## config.mk

```make
export PLATFORM = ihp-sg13g2
export DESIGN_NAME = nat_join_2
export DESIGN_NICKNAME = d
export VERILOG_FILES = /design/src/rtl/nat_join_2_pkg.sv /design/src/rtl/nat_join_2.sv
export SDC_FILE = /design/constraint.sdc
export NUM_CORES = 1
export LEC_CHECK = 0
export ABC_AREA = 1
export BUFFER_PORTS_ARGS = -buffer_cell sg13g2_buf_4
export CORE_AREA = 18 18 81 84
export CTS_CLUSTER_SIZE = 5
export DETAILED_ROUTE_END_ITERATION = 7
export DIE_AREA = 0 0 99 102
export GPL_TIMING_DRIVEN = 0
export PLACE_DENSITY = 0.44
export SYNTH_ARGS = -nofsm -noshare
export SYNTH_HDL_FRONTEND = slang
export SYNTH_SLANG_ARGS = --single-unit
```

## constraint.sdc

```tcl
create_clock -name clk -period 1.53 [get_ports clk]
set_input_delay 0 -clock clk [delete_from_list [all_inputs] [get_ports clk]]
set_output_delay 0 -clock clk [all_outputs]
set_load 0.01 [all_outputs]
```

## src/rtl/nat_join_2_pkg.sv

```systemverilog
// Shared control-fabric definitions for the natural split/join blocks:
// FSM state encoding, a small sizing helper and the delay-parameter range check.
`ifndef NAT_CTRL_PARAM_CHECK
`define NAT_CTRL_PARAM_CHECK(val, lbl) \
  if ((val) < 1) begin : lbl \
    $error("nat control delay parameter must be at least 1"); \
  end
`endif

package nat_join_2_pkg;

  localparam logic [1:0] S_COLLECT   = 2'd0;
  localparam logic [1:0] S_DRIVE     = 2'd1;
  localparam logic [1:0] S_WAIT_FREE = 2'd2;
  localparam logic [1:0] S_FREE_DLY  = 2'd3;

  function automatic int max2(input int a, input int b);
    return (a > b) ? a : b;
  endfunction

endpackage

```

## src/rtl/nat_join_2.sv

```systemverilog
// Two-way join: waits for a drive token from each upstream branch, drives the
// downstream stage, then fans the downstream free back to both branches.
module nat_join_2
  import nat_join_2_pkg::*;
#(
  parameter int DRIVE_DLY = 1,
  parameter int FREE_DLY  = 2
) (
  input  logic clk,
  input  logic rst,
  input  logic i_drive0,
  input  logic i_drive1,
  input  logic i_freeNext,
  output logic o_drive,
  output logic o_free0,
  output logic o_free1,
  output logic o_busy,
  output logic o_err
);

  localparam int CW = $clog2(max2(DRIVE_DLY, FREE_DLY) + 1);

  `NAT_CTRL_PARAM_CHECK(DRIVE_DLY, g_chk_drive_dly)
  `NAT_CTRL_PARAM_CHECK(FREE_DLY, g_chk_free_dly)

  logic [1:0]    state_r, state_s;
  logic [CW-1:0] cnt_r, cnt_s;
  logic          pend0_r, pend0_s;
  logic          pend1_r, pend1_s;
  logic          cnt_zero_s;
  logic          drive_s, free_s, busy_s, err_s;

  assign cnt_zero_s = (cnt_r == '0);

  // State, counter, flags and all outputs are registered here.
  always_ff @(posedge clk or negedge rst) begin
    if (!rst) begin
      state_r <= S_COLLECT;
      cnt_r   <= '0;
      pend0_r <= 1'b0;
      pend1_r <= 1'b0;
      o_drive <= 1'b0;
      o_free0 <= 1'b0;
      o_free1 <= 1'b0;
      o_busy  <= 1'b0;
      o_err   <= 1'b0;
    end else begin
      state_r <= state_s;
      cnt_r   <= cnt_s;
      pend0_r <= pend0_s;
      pend1_r <= pend1_s;
      o_drive <= drive_s;
      o_free0 <= free_s;
      o_free1 <= free_s;
      o_busy  <= busy_s;
      o_err   <= err_s;
    end
  end

  // Next state, shared down-counter and pending flags; a drive on an
  // already-set flag is simply not accepted.
  always_comb begin
    state_s = state_r;
    cnt_s   = '0;
    pend0_s = pend0_r | (i_drive0 & ~pend0_r);
    pend1_s = pend1_r | (i_drive1 & ~pend1_r);
    case (state_r)
      S_COLLECT: begin
        if (pend0_s && pend1_s) begin
          state_s = S_DRIVE;
          cnt_s   = CW'(DRIVE_DLY - 1);
        end else begin
          state_s = S_COLLECT;
        end
      end
      S_DRIVE: begin
        if (cnt_zero_s) begin
          state_s = S_WAIT_FREE;
        end else begin
          cnt_s = cnt_r - 1'b1;
        end
      end
      S_WAIT_FREE: begin
        if (i_freeNext) begin
          state_s = S_FREE_DLY;
          cnt_s   = CW'(FREE_DLY - 1);
        end else begin
          state_s = S_WAIT_FREE;
        end
      end
      S_FREE_DLY: begin
        if (cnt_zero_s) begin
          state_s = S_COLLECT;
          pend0_s = 1'b0;
          pend1_s = 1'b0;
        end else begin
          cnt_s = cnt_r - 1'b1;
        end
      end
      default: begin
        state_s = S_COLLECT;
        pend0_s = 1'b0;
        pend1_s = 1'b0;
      end
    endcase
  end

  // Next values of the registered outputs.
  always_comb begin
    drive_s = (state_r == S_DRIVE) && cnt_zero_s;
    free_s  = (state_r == S_FREE_DLY) && cnt_zero_s;
    busy_s  = (state_s != S_COLLECT) || pend0_s || pend1_s;
    err_s   = o_err
            | (i_drive0 & pend0_r)
            | (i_drive1 & pend1_r)
            | (i_freeNext & (state_r != S_WAIT_FREE));
  end

endmodule

```

Word level (Yosys, flattened, before mapping)
Cells that the tools add are included.
{"block": "op_classes", "addsub": 1, "n_eq_ne": 4, "mux": 12, "bitwise": 12, "reduce_logical": 9}
{"op": "$pmux W2 S4", "count": 1}
{"op": "$mux W1", "count": 7}
{"op": "$mux W2", "count": 3}
{"op": "$pmux W2 S3", "count": 1}
{"op": "$and A1 B1 Y1", "count": 5}
{"op": "$or A1 B1 Y1", "count": 5}
{"op": "$eq A2 B2 Y1 const B", "count": 2}
{"op": "$logic_not A2 Y1", "count": 2}
{"op": "$logic_and A1 B1 Y1", "count": 3}
{"op": "$eq A2 B1 Y1 const B", "count": 1}
{"op": "$logic_or A1 B1 Y1", "count": 2}
{"op": "$ne A2 B2 Y1 const B", "count": 1}
{"op": "$not A1 Y1", "count": 2}
{"op": "$reduce_bool A2 Y1", "count": 1}
{"op": "$reduce_or A2 Y1", "count": 1}
{"op": "$sub A2 B1 Y2 const B", "count": 1}
{"block": "totals", "reg_bits": 10, "in_bits": 5}

Logic depth before layout (Yosys ltp)
Gate-level depths: netlist (run 1).
{"block": "logic_depth", "word_depth": 9, "mapped_depth": 5}

Least setup slack after synthesis (run 1)
OpenSTA, ideal clock, no wires.
{"block": "synth_path", "path_type": "flip-flop to flip-flop", "from": "register cnt_r[0]", "to": "register o_busy", "setup_ps": 126, "arrival_time_ps": 506, "t_required_ps": 1404, "setup_slack_ps": 898, "path_stages_with_launch": 5, "n_path_buf": 0, "path_cell_list": "dfrbpq_1 -> nor2_1 -> nand2_1 -> xnor2_1 -> nand3_1"}
{"block": "synth_between", "elab_chain_len": 6}
{"item": "start, declared", "line_no": "nat_join_2.sv:27", "rtl": "logic [CW-1:0] cnt_r, cnt_s;"}
{"item": "start signal, assigned", "line_no": "nat_join_2.sv:49", "rtl": "cnt_r <= cnt_s;"}
{"item": "$logic_not A2 Y1 (*)", "line_no": "nat_join_2.sv:33", "rtl": "assign cnt_zero_s = (cnt_r == '0);"}
{"item": "$mux W2 (on tied branches)", "line_no": "nat_join_2.sv:92, nat_join_2.sv:77"}
{"item": "$pmux W2 S4", "line_no": "nat_join_2.sv:67", "rtl": "case (state_r)"}
{"item": "$reduce_bool A2 Y1", "line_no": "nat_join_2.sv:112", "rtl": "busy_s = (state_s != S_COLLECT) || pend0_s || pend1_s;"}
{"item": "$logic_or A1 B1 Y1", "line_no": "nat_join_2.sv:112"}
{"item": "$logic_or A1 B1 Y1 (*)", "line_no": "nat_join_2.sv:112"}
{"item": "via busy_s", "line_no": "nat_join_2.sv:31", "rtl": "logic drive_s, free_s, busy_s, err_s;"}
{"item": "end signal, assigned", "line_no": "nat_join_2.sv:55", "rtl": "o_busy <= busy_s;"}
{"item": "end, declared", "line_no": "nat_join_2.sv:17", "rtl": "output logic o_busy,"}
The timed path passes the listed nets; every way through them passes the cells marked *.

Worst setup path after layout (run 1)
Same ends and word-level chain as after synthesis.

==> results of run 1 <==
-- synthesized netlist by cell type --
library cell,instances
and3_1,1
nor2_2,1
a21oi_1,1
nand2_1,4
buf_1,1
dfrbpq_1,10
o21ai_1,4
inv_1,7
xnor2_1,1
nand3_1,4
nor3_1,1
nor2_1,6
-- cell usage in the layout, fill, tap and decap left out --
cell,instances
a21oi_1,1
and3_1,1
buf_1,2
buf_2,3
buf_4,9
dfrbpq_1,10
dlygate4sd3_1,1
inv_1,7
nand2_1,4
nand3_1,4
nor2_1,6
nor2_2,1
nor3_1,1
o21ai_1,4
xnor2_1,1
-- logic make-up (layout without fill, tap and decap cells) --
| kind of cell | count (synthesis) | after routing | share of synthesized area, % |
|---|---|---|---|
| DFF | 10 | 10 | 66.5 |
| AOI/OAI and AO/OA | 5 | 5 | 6.16 |
| buffers and inverters | 8 | 22 | 6.16 |
| and+or+nand+nor | 17 | 17 | 19.2 |
| xor gates and xnor gates | 1 | 1 | 1.97 |
-- worst max-delay path: cells and delay by family (launching register included) --
kind             cells  cell delay [ns]
XOR/XNOR             1             0.12
flip-flops           1             0.21
AND/OR/NAND/NOR      3             0.29
-- flip-flops by register name (all words and copies together), names as in the netlist --
| register | cells |
|---|---|
| pend1_r | 1 |
| o_free1 | 1 |
| o_busy | 1 |
| pend0_r | 1 |
| o_err | 1 |
| cnt_r | 2 |
| o_drive | 1 |
| state_r | 2 |
-- worst min-delay path by stage --
stage               depth (start not counted)          to  slack [ns]
floorplan                                   0    cnt_r[0]         0.1
global placement                            3       o_err        0.20
detailed placement                          1  state_r[0]        0.19
CTS                                         1  state_r[0]        0.01
global route                                3       o_err        0.03
finish                                      3       o_err        0.03
-- power breakdown --
| group | internal [W] | total [W] | switching [W] |
|---|---|---|---|
| Sequential | 0.000475 | 0.000514 | 0.0000381 |
| Combinational | 0.0000979 | 0.000203 | 0.000105 |
| Clock | 0.0000391 | 0.0000932 | 0.0000540 |
| Total | 0.000612 | 0.000809 | 0.000197 |
-- metal layers --
layer | vias to the layer above | track usage, % | wire, um
Metal5 | - | 0 | 0
Metal1 | 167 | - | -
Metal2 | 111 | 5.31 | 697
Metal4 | 0 | 0 | 3
Metal3 | 2 | 2.38 | 434
-- timing repair --
action,4_1_cts,5_1_grt
endpoints found under the hold margin,0,2
setup buffers,0,0
hold buffers,0,1
-- layout make-up --
class                   count  area, sq um  share of cell area, %
flip-flops and latches     10          490                   53.4
multi-input cells          23          201                   21.9
repair buffers             11          154                   16.8
inverters                   7         38.1                   4.15
clock buffers               3         27.2                   2.96
plain buffers               1         7.26                  0.791
-- per-stage QoR --
| stage | setup WS (ns) | cell area [sq um] |
|---|---|---|
| after floorplan | 0.898 | 737 |
| after global placement | 0.819 | 867 |
| after detailed placement | 0.788 | 875 |
| after CTS | 0.778 | 902 |
| after global routing | 0.696 | 918 |
| final | 0.792 | 918 |
==> results.txt, run 1 <==
Syn Area/Cell: 18.0 sq um
Starting Density: 18.4%
drt wl/cell: 20.6 um
first-pass GRT wire length: 1860 um
RR Endpoint: o_busy
gpl congestion: 0.436
Clk Latency, worst-skew pair: 0.16 ns
total power: 0.000809 W
DRC errors left: 0
drt total wl: 1140 um
register area share after synthesis: 66.5%
max-fanout violation count: 0
Arr. time, crit path: 0.78 ns
first-pass iteration count of the detailed router: 2
headroom to the max-slew limit: 90.8%
ratio of cells with drive above 1 in the final layout: 23.6%
Crit. End Element: flop
max-cap violations: 0
Setup Viol. Count Final: 0
share of the synthesized area in the top cell type: 66.5%
minimum clock period: 0.738 ns
Cell Area, Synth: 737 sq um
status: finished clean
final clock skew: 0.00163 ns
worst-path cell chain: nor2_1, nand2_1, xnor2_1, nand3_1
Critical Path Source Type: flop
fill cell total of the finished layout: 299
clock root buffer: buf_2
crit-path max cell delay: 0.21 ns
# diodes: 0
worst hold start: i_drive0
drt via density: 5.09
hold_ws: 0.0304 ns
R2R depth: 4
f_max: 1360 MHz
RSZ-0062 raised after global routing: false
worst reg2reg path startpoint: cnt_r[0]
critical path startpoint: cnt_r[0]
die area: 10100 sq um
I/O pin total: 10
setup TNS: 0 ns
worst reg2reg setup slack: 0.79 ns
Netlist cell types: 12
Die H: 102 um
Worst Tran Pin Value: 0.231 ns
post-synthesis net count: 46
Final Cycle Share: 48.2%
Synth area leader: dfrbpq_1
worst setup path end: o_busy
std cell rows: 17
Yosys Warn Count: 1
Clock transition at path regs: 0.06 ns
grt ovf: 0
final hold violation count: 0
clock sinks: 10
Well Taps: 0
DR iter-0 viols: 22
Post-Layout Cell Count: 55
port buffer count: 9
initial antenna violation count: 0
Vias: 280
Max stage delay cell, worst path: dfrbpq_1
final core area utilization: 22.9%
Worst Setup Path Type: reg2reg
GRT Util Overall: 1.85%
total core area: 4010 sq um
dpl cells: 51
CP required: 1.57 ns
largest net degree at the start of global routing: 9
Final Max Tran Viols: 0
CP max FO: 4
nets: 62
post-cts resize count: 0
cells after synthesis: 41
Longest Clk Path Bufs: 2
Leakage: 194 nW
Die Width: 99 um
Final HPWL DP: 949 um
vias in the first global route: 313
CTS tree: done
post-synthesis to final-layout area growth: 24.6%
FF+latch count, synth: 10
H-tree levels: 1
main area contributors after synthesis: dfrbpq_1 (67%), nor2_1 (5.9%), inv_1 (5.2%), nand3_1 (4.9%), o21ai_1 (4.9%)
Num CTS Buffers: 3
hold crit path type: in2reg
peak supply drop: 0.00229 V
Pwr per Cell Area: 881 nW/um^2
post-route ant nets: 0
(Power assumes the default switching activity.)
==> inputs of run 2 (changes only) <==
- clock period: 1.53 -> 0.8 ns (I/O delays scaled with it)
==> run 2 against run 1 <==
  * Cell count grew 1.8%
  * Cell area grew 0.99%
  * Flip-flop and latch count is the same
  * First-iteration DRC count shrank 23%
  * Largest power group unchanged
  * Critical path depth grew 1
  * Worst hold slack is essentially flat
  * Critical endpoint is now state_r[1]
  * Via count grew 0.71%
  * Largest cell class unchanged
  * Non-clock buffer count grew 1
==> results.txt, run 2 (synthesis gave the netlist of run 1 again) <==
gpl congestion: 0.436
worst reg2reg setup slack: 0.06 ns
vias in the first global route: 313
Final Cycle Share: 93.0%
port buffer count: 9
Setup Viol. Count Final: 0
most frequent cells in the layout: dfrbpq_1 (9), buf_4 (9), inv_1 (7)
dpl cells: 51
Clk Latency, worst-skew pair: 0.16 ns
setup TNS: 0 ns
drt via density: 5.04
first-pass iteration count of the detailed router: 2
RR Endpoint: state_r[1]
RSZ-0062 raised after global routing: false
I/O pin total: 10
Hold Crit Depth: 3
Leakage: 194 nW
f_max: 1340 MHz
top flop regs: cnt_r: 2 flops, state_r: 2 flops
max-fanout violation count: 0
Final Max Tran Viols: 0
post-synthesis to final-layout area growth: 25.9%
# diodes: 0
R2R depth: 5
post-route ant nets: 0
hold crit path type: in2reg
clock root buffer: buf_2
grt ovf: 0
drt wl/cell: 20.3 um
Critical Path Source Type: flop
DR iter-0 viols: 17
Die H: 102 um
Vias: 282
Well Taps: 0
final clock skew: 0.00163 ns
Final HPWL DP: 949 um
CTS tree: done
Post-Layout Cell Count: 56
final hold violation count: 0
GRT Util Overall: 1.85%
drt total wl: 1140 um
CP max FO: 4
minimum clock period: 0.744 ns
first-pass GRT wire length: 1860 um
nets: 63
H-tree levels: 1
Longest Clk Path Bufs: 2
initial antenna violation count: 0
die area: 10100 sq um
max-cap violations: 0
headroom to the max-slew limit: 90.8%
clock sinks: 10
Worst Setup Path Type: reg2reg
peak supply drop: 0.00447 V
worst reg2reg path startpoint: cnt_r[0]
worst min-delay path endpoint: o_err
worst hold start: i_drive0
std cell rows: 17
Arr. time, crit path: 0.79 ns
Crit. End Element: flop
fill cell total of the finished layout: 297
status: finished clean
total core area: 4010 sq um
DRC errors left: 0
Pwr per Cell Area: 1700 nW/um^2
CP required: 0.85 ns
Starting Density: 18.4%
Die Width: 99 um
Worst Tran Pin Value: 0.231 ns
Num CTS Buffers: 3
ratio of cells with drive above 1 in the final layout: 25.0%
Clock transition at path regs: 0.06 ns
largest net degree at the start of global routing: 9
[run 2: cell types whose count changed in the layout (fill, tap and decap cells not counted)]
cell      change
dfrbpq_1      -1
dfrbpq_2      +1
buf_1         +1
[run 2: repair_timing]
item	4_1_cts	5_1_grt
gates resized for setup	0	1
setup buffers	0	1
endpoints found under the hold margin	0	2
hold buffers	0	1
setup endpoints to repair	0	1
[run 2: final cells by class]
cell class / count / area (sq um) / area share, %
clock buffer: 3 / 27.2 / 2.94
buffer: 1 / 7.26 / 0.783
timing repair buffer: 12 / 161 / 17.4
sequential: 10 / 492 / 53.0
multi-input combinational: 23 / 201 / 21.7
inverter: 7 / 38.1 / 4.11
[run 2: routing by layer]
layer	part of all wire (%)	vias to the layer above	track usage, %	routed length (um)
Metal1	-	169	-	-
Metal2	62	111	5.31	701
Metal3	38	2	2.38	433
Metal4	0.26	0	0	3
Metal5	0	-	0	0
[run 2: worst max-delay path by stage]
stage	from	to	slack, ns	cells past startpoint
6_report	cnt_r[0]	state_r[1]	0.06	5
3_5_place_dp	cnt_r[0]	o_busy	0.06	4
5_1_grt	cnt_r[0]	o_busy	0.01	4
3_3_place_gp	cnt_r[0]	o_busy	0.09	4
4_1_cts	cnt_r[0]	o_busy	0.05	4
2_1_floorplan	cnt_r[0]	o_busy	0.17	4
[run 2: metrics by stage]
stage / worst slack, ns / cell area, sq um / util, % / power (W) / hold WS [ns]
6_report: 0.0560 / 927 / 23.1 / 0.00157 / 0.0304
5_1_grt: 0.00991 / 927 / 23.1 / 0.00168 / 0.0286
4_1_cts: 0.0482 / 902 / 22.5 / 0.00157 / 0.0127
3_5_place_dp: 0.0582 / 875 / 21.8 / 0.00139 / 0.186
3_3_place_gp: 0.0885 / 867 / 21.6 / 0.00138 / 0.204
2_1_floorplan: 0.168 / 737 / - / 0.00121 / 0.0970
[run 2: where the power goes]
group | internal (W) | switching (W) | total [W]
registers | 0.000914 | 0.0000728 | 0.000987
logic | 0.000203 | 0.000206 | 0.000408
clock network | 0.0000747 | 0.000103 | 0.000178
[run 2: worst max-delay path: stages (launching register included)]
cell and delay (ns):
dfrbpq_1 0.21, nor2_1 0.11, nand2_1 0.10, xnor2_1 0.12, buf_1 0.08, inv_1 0.02
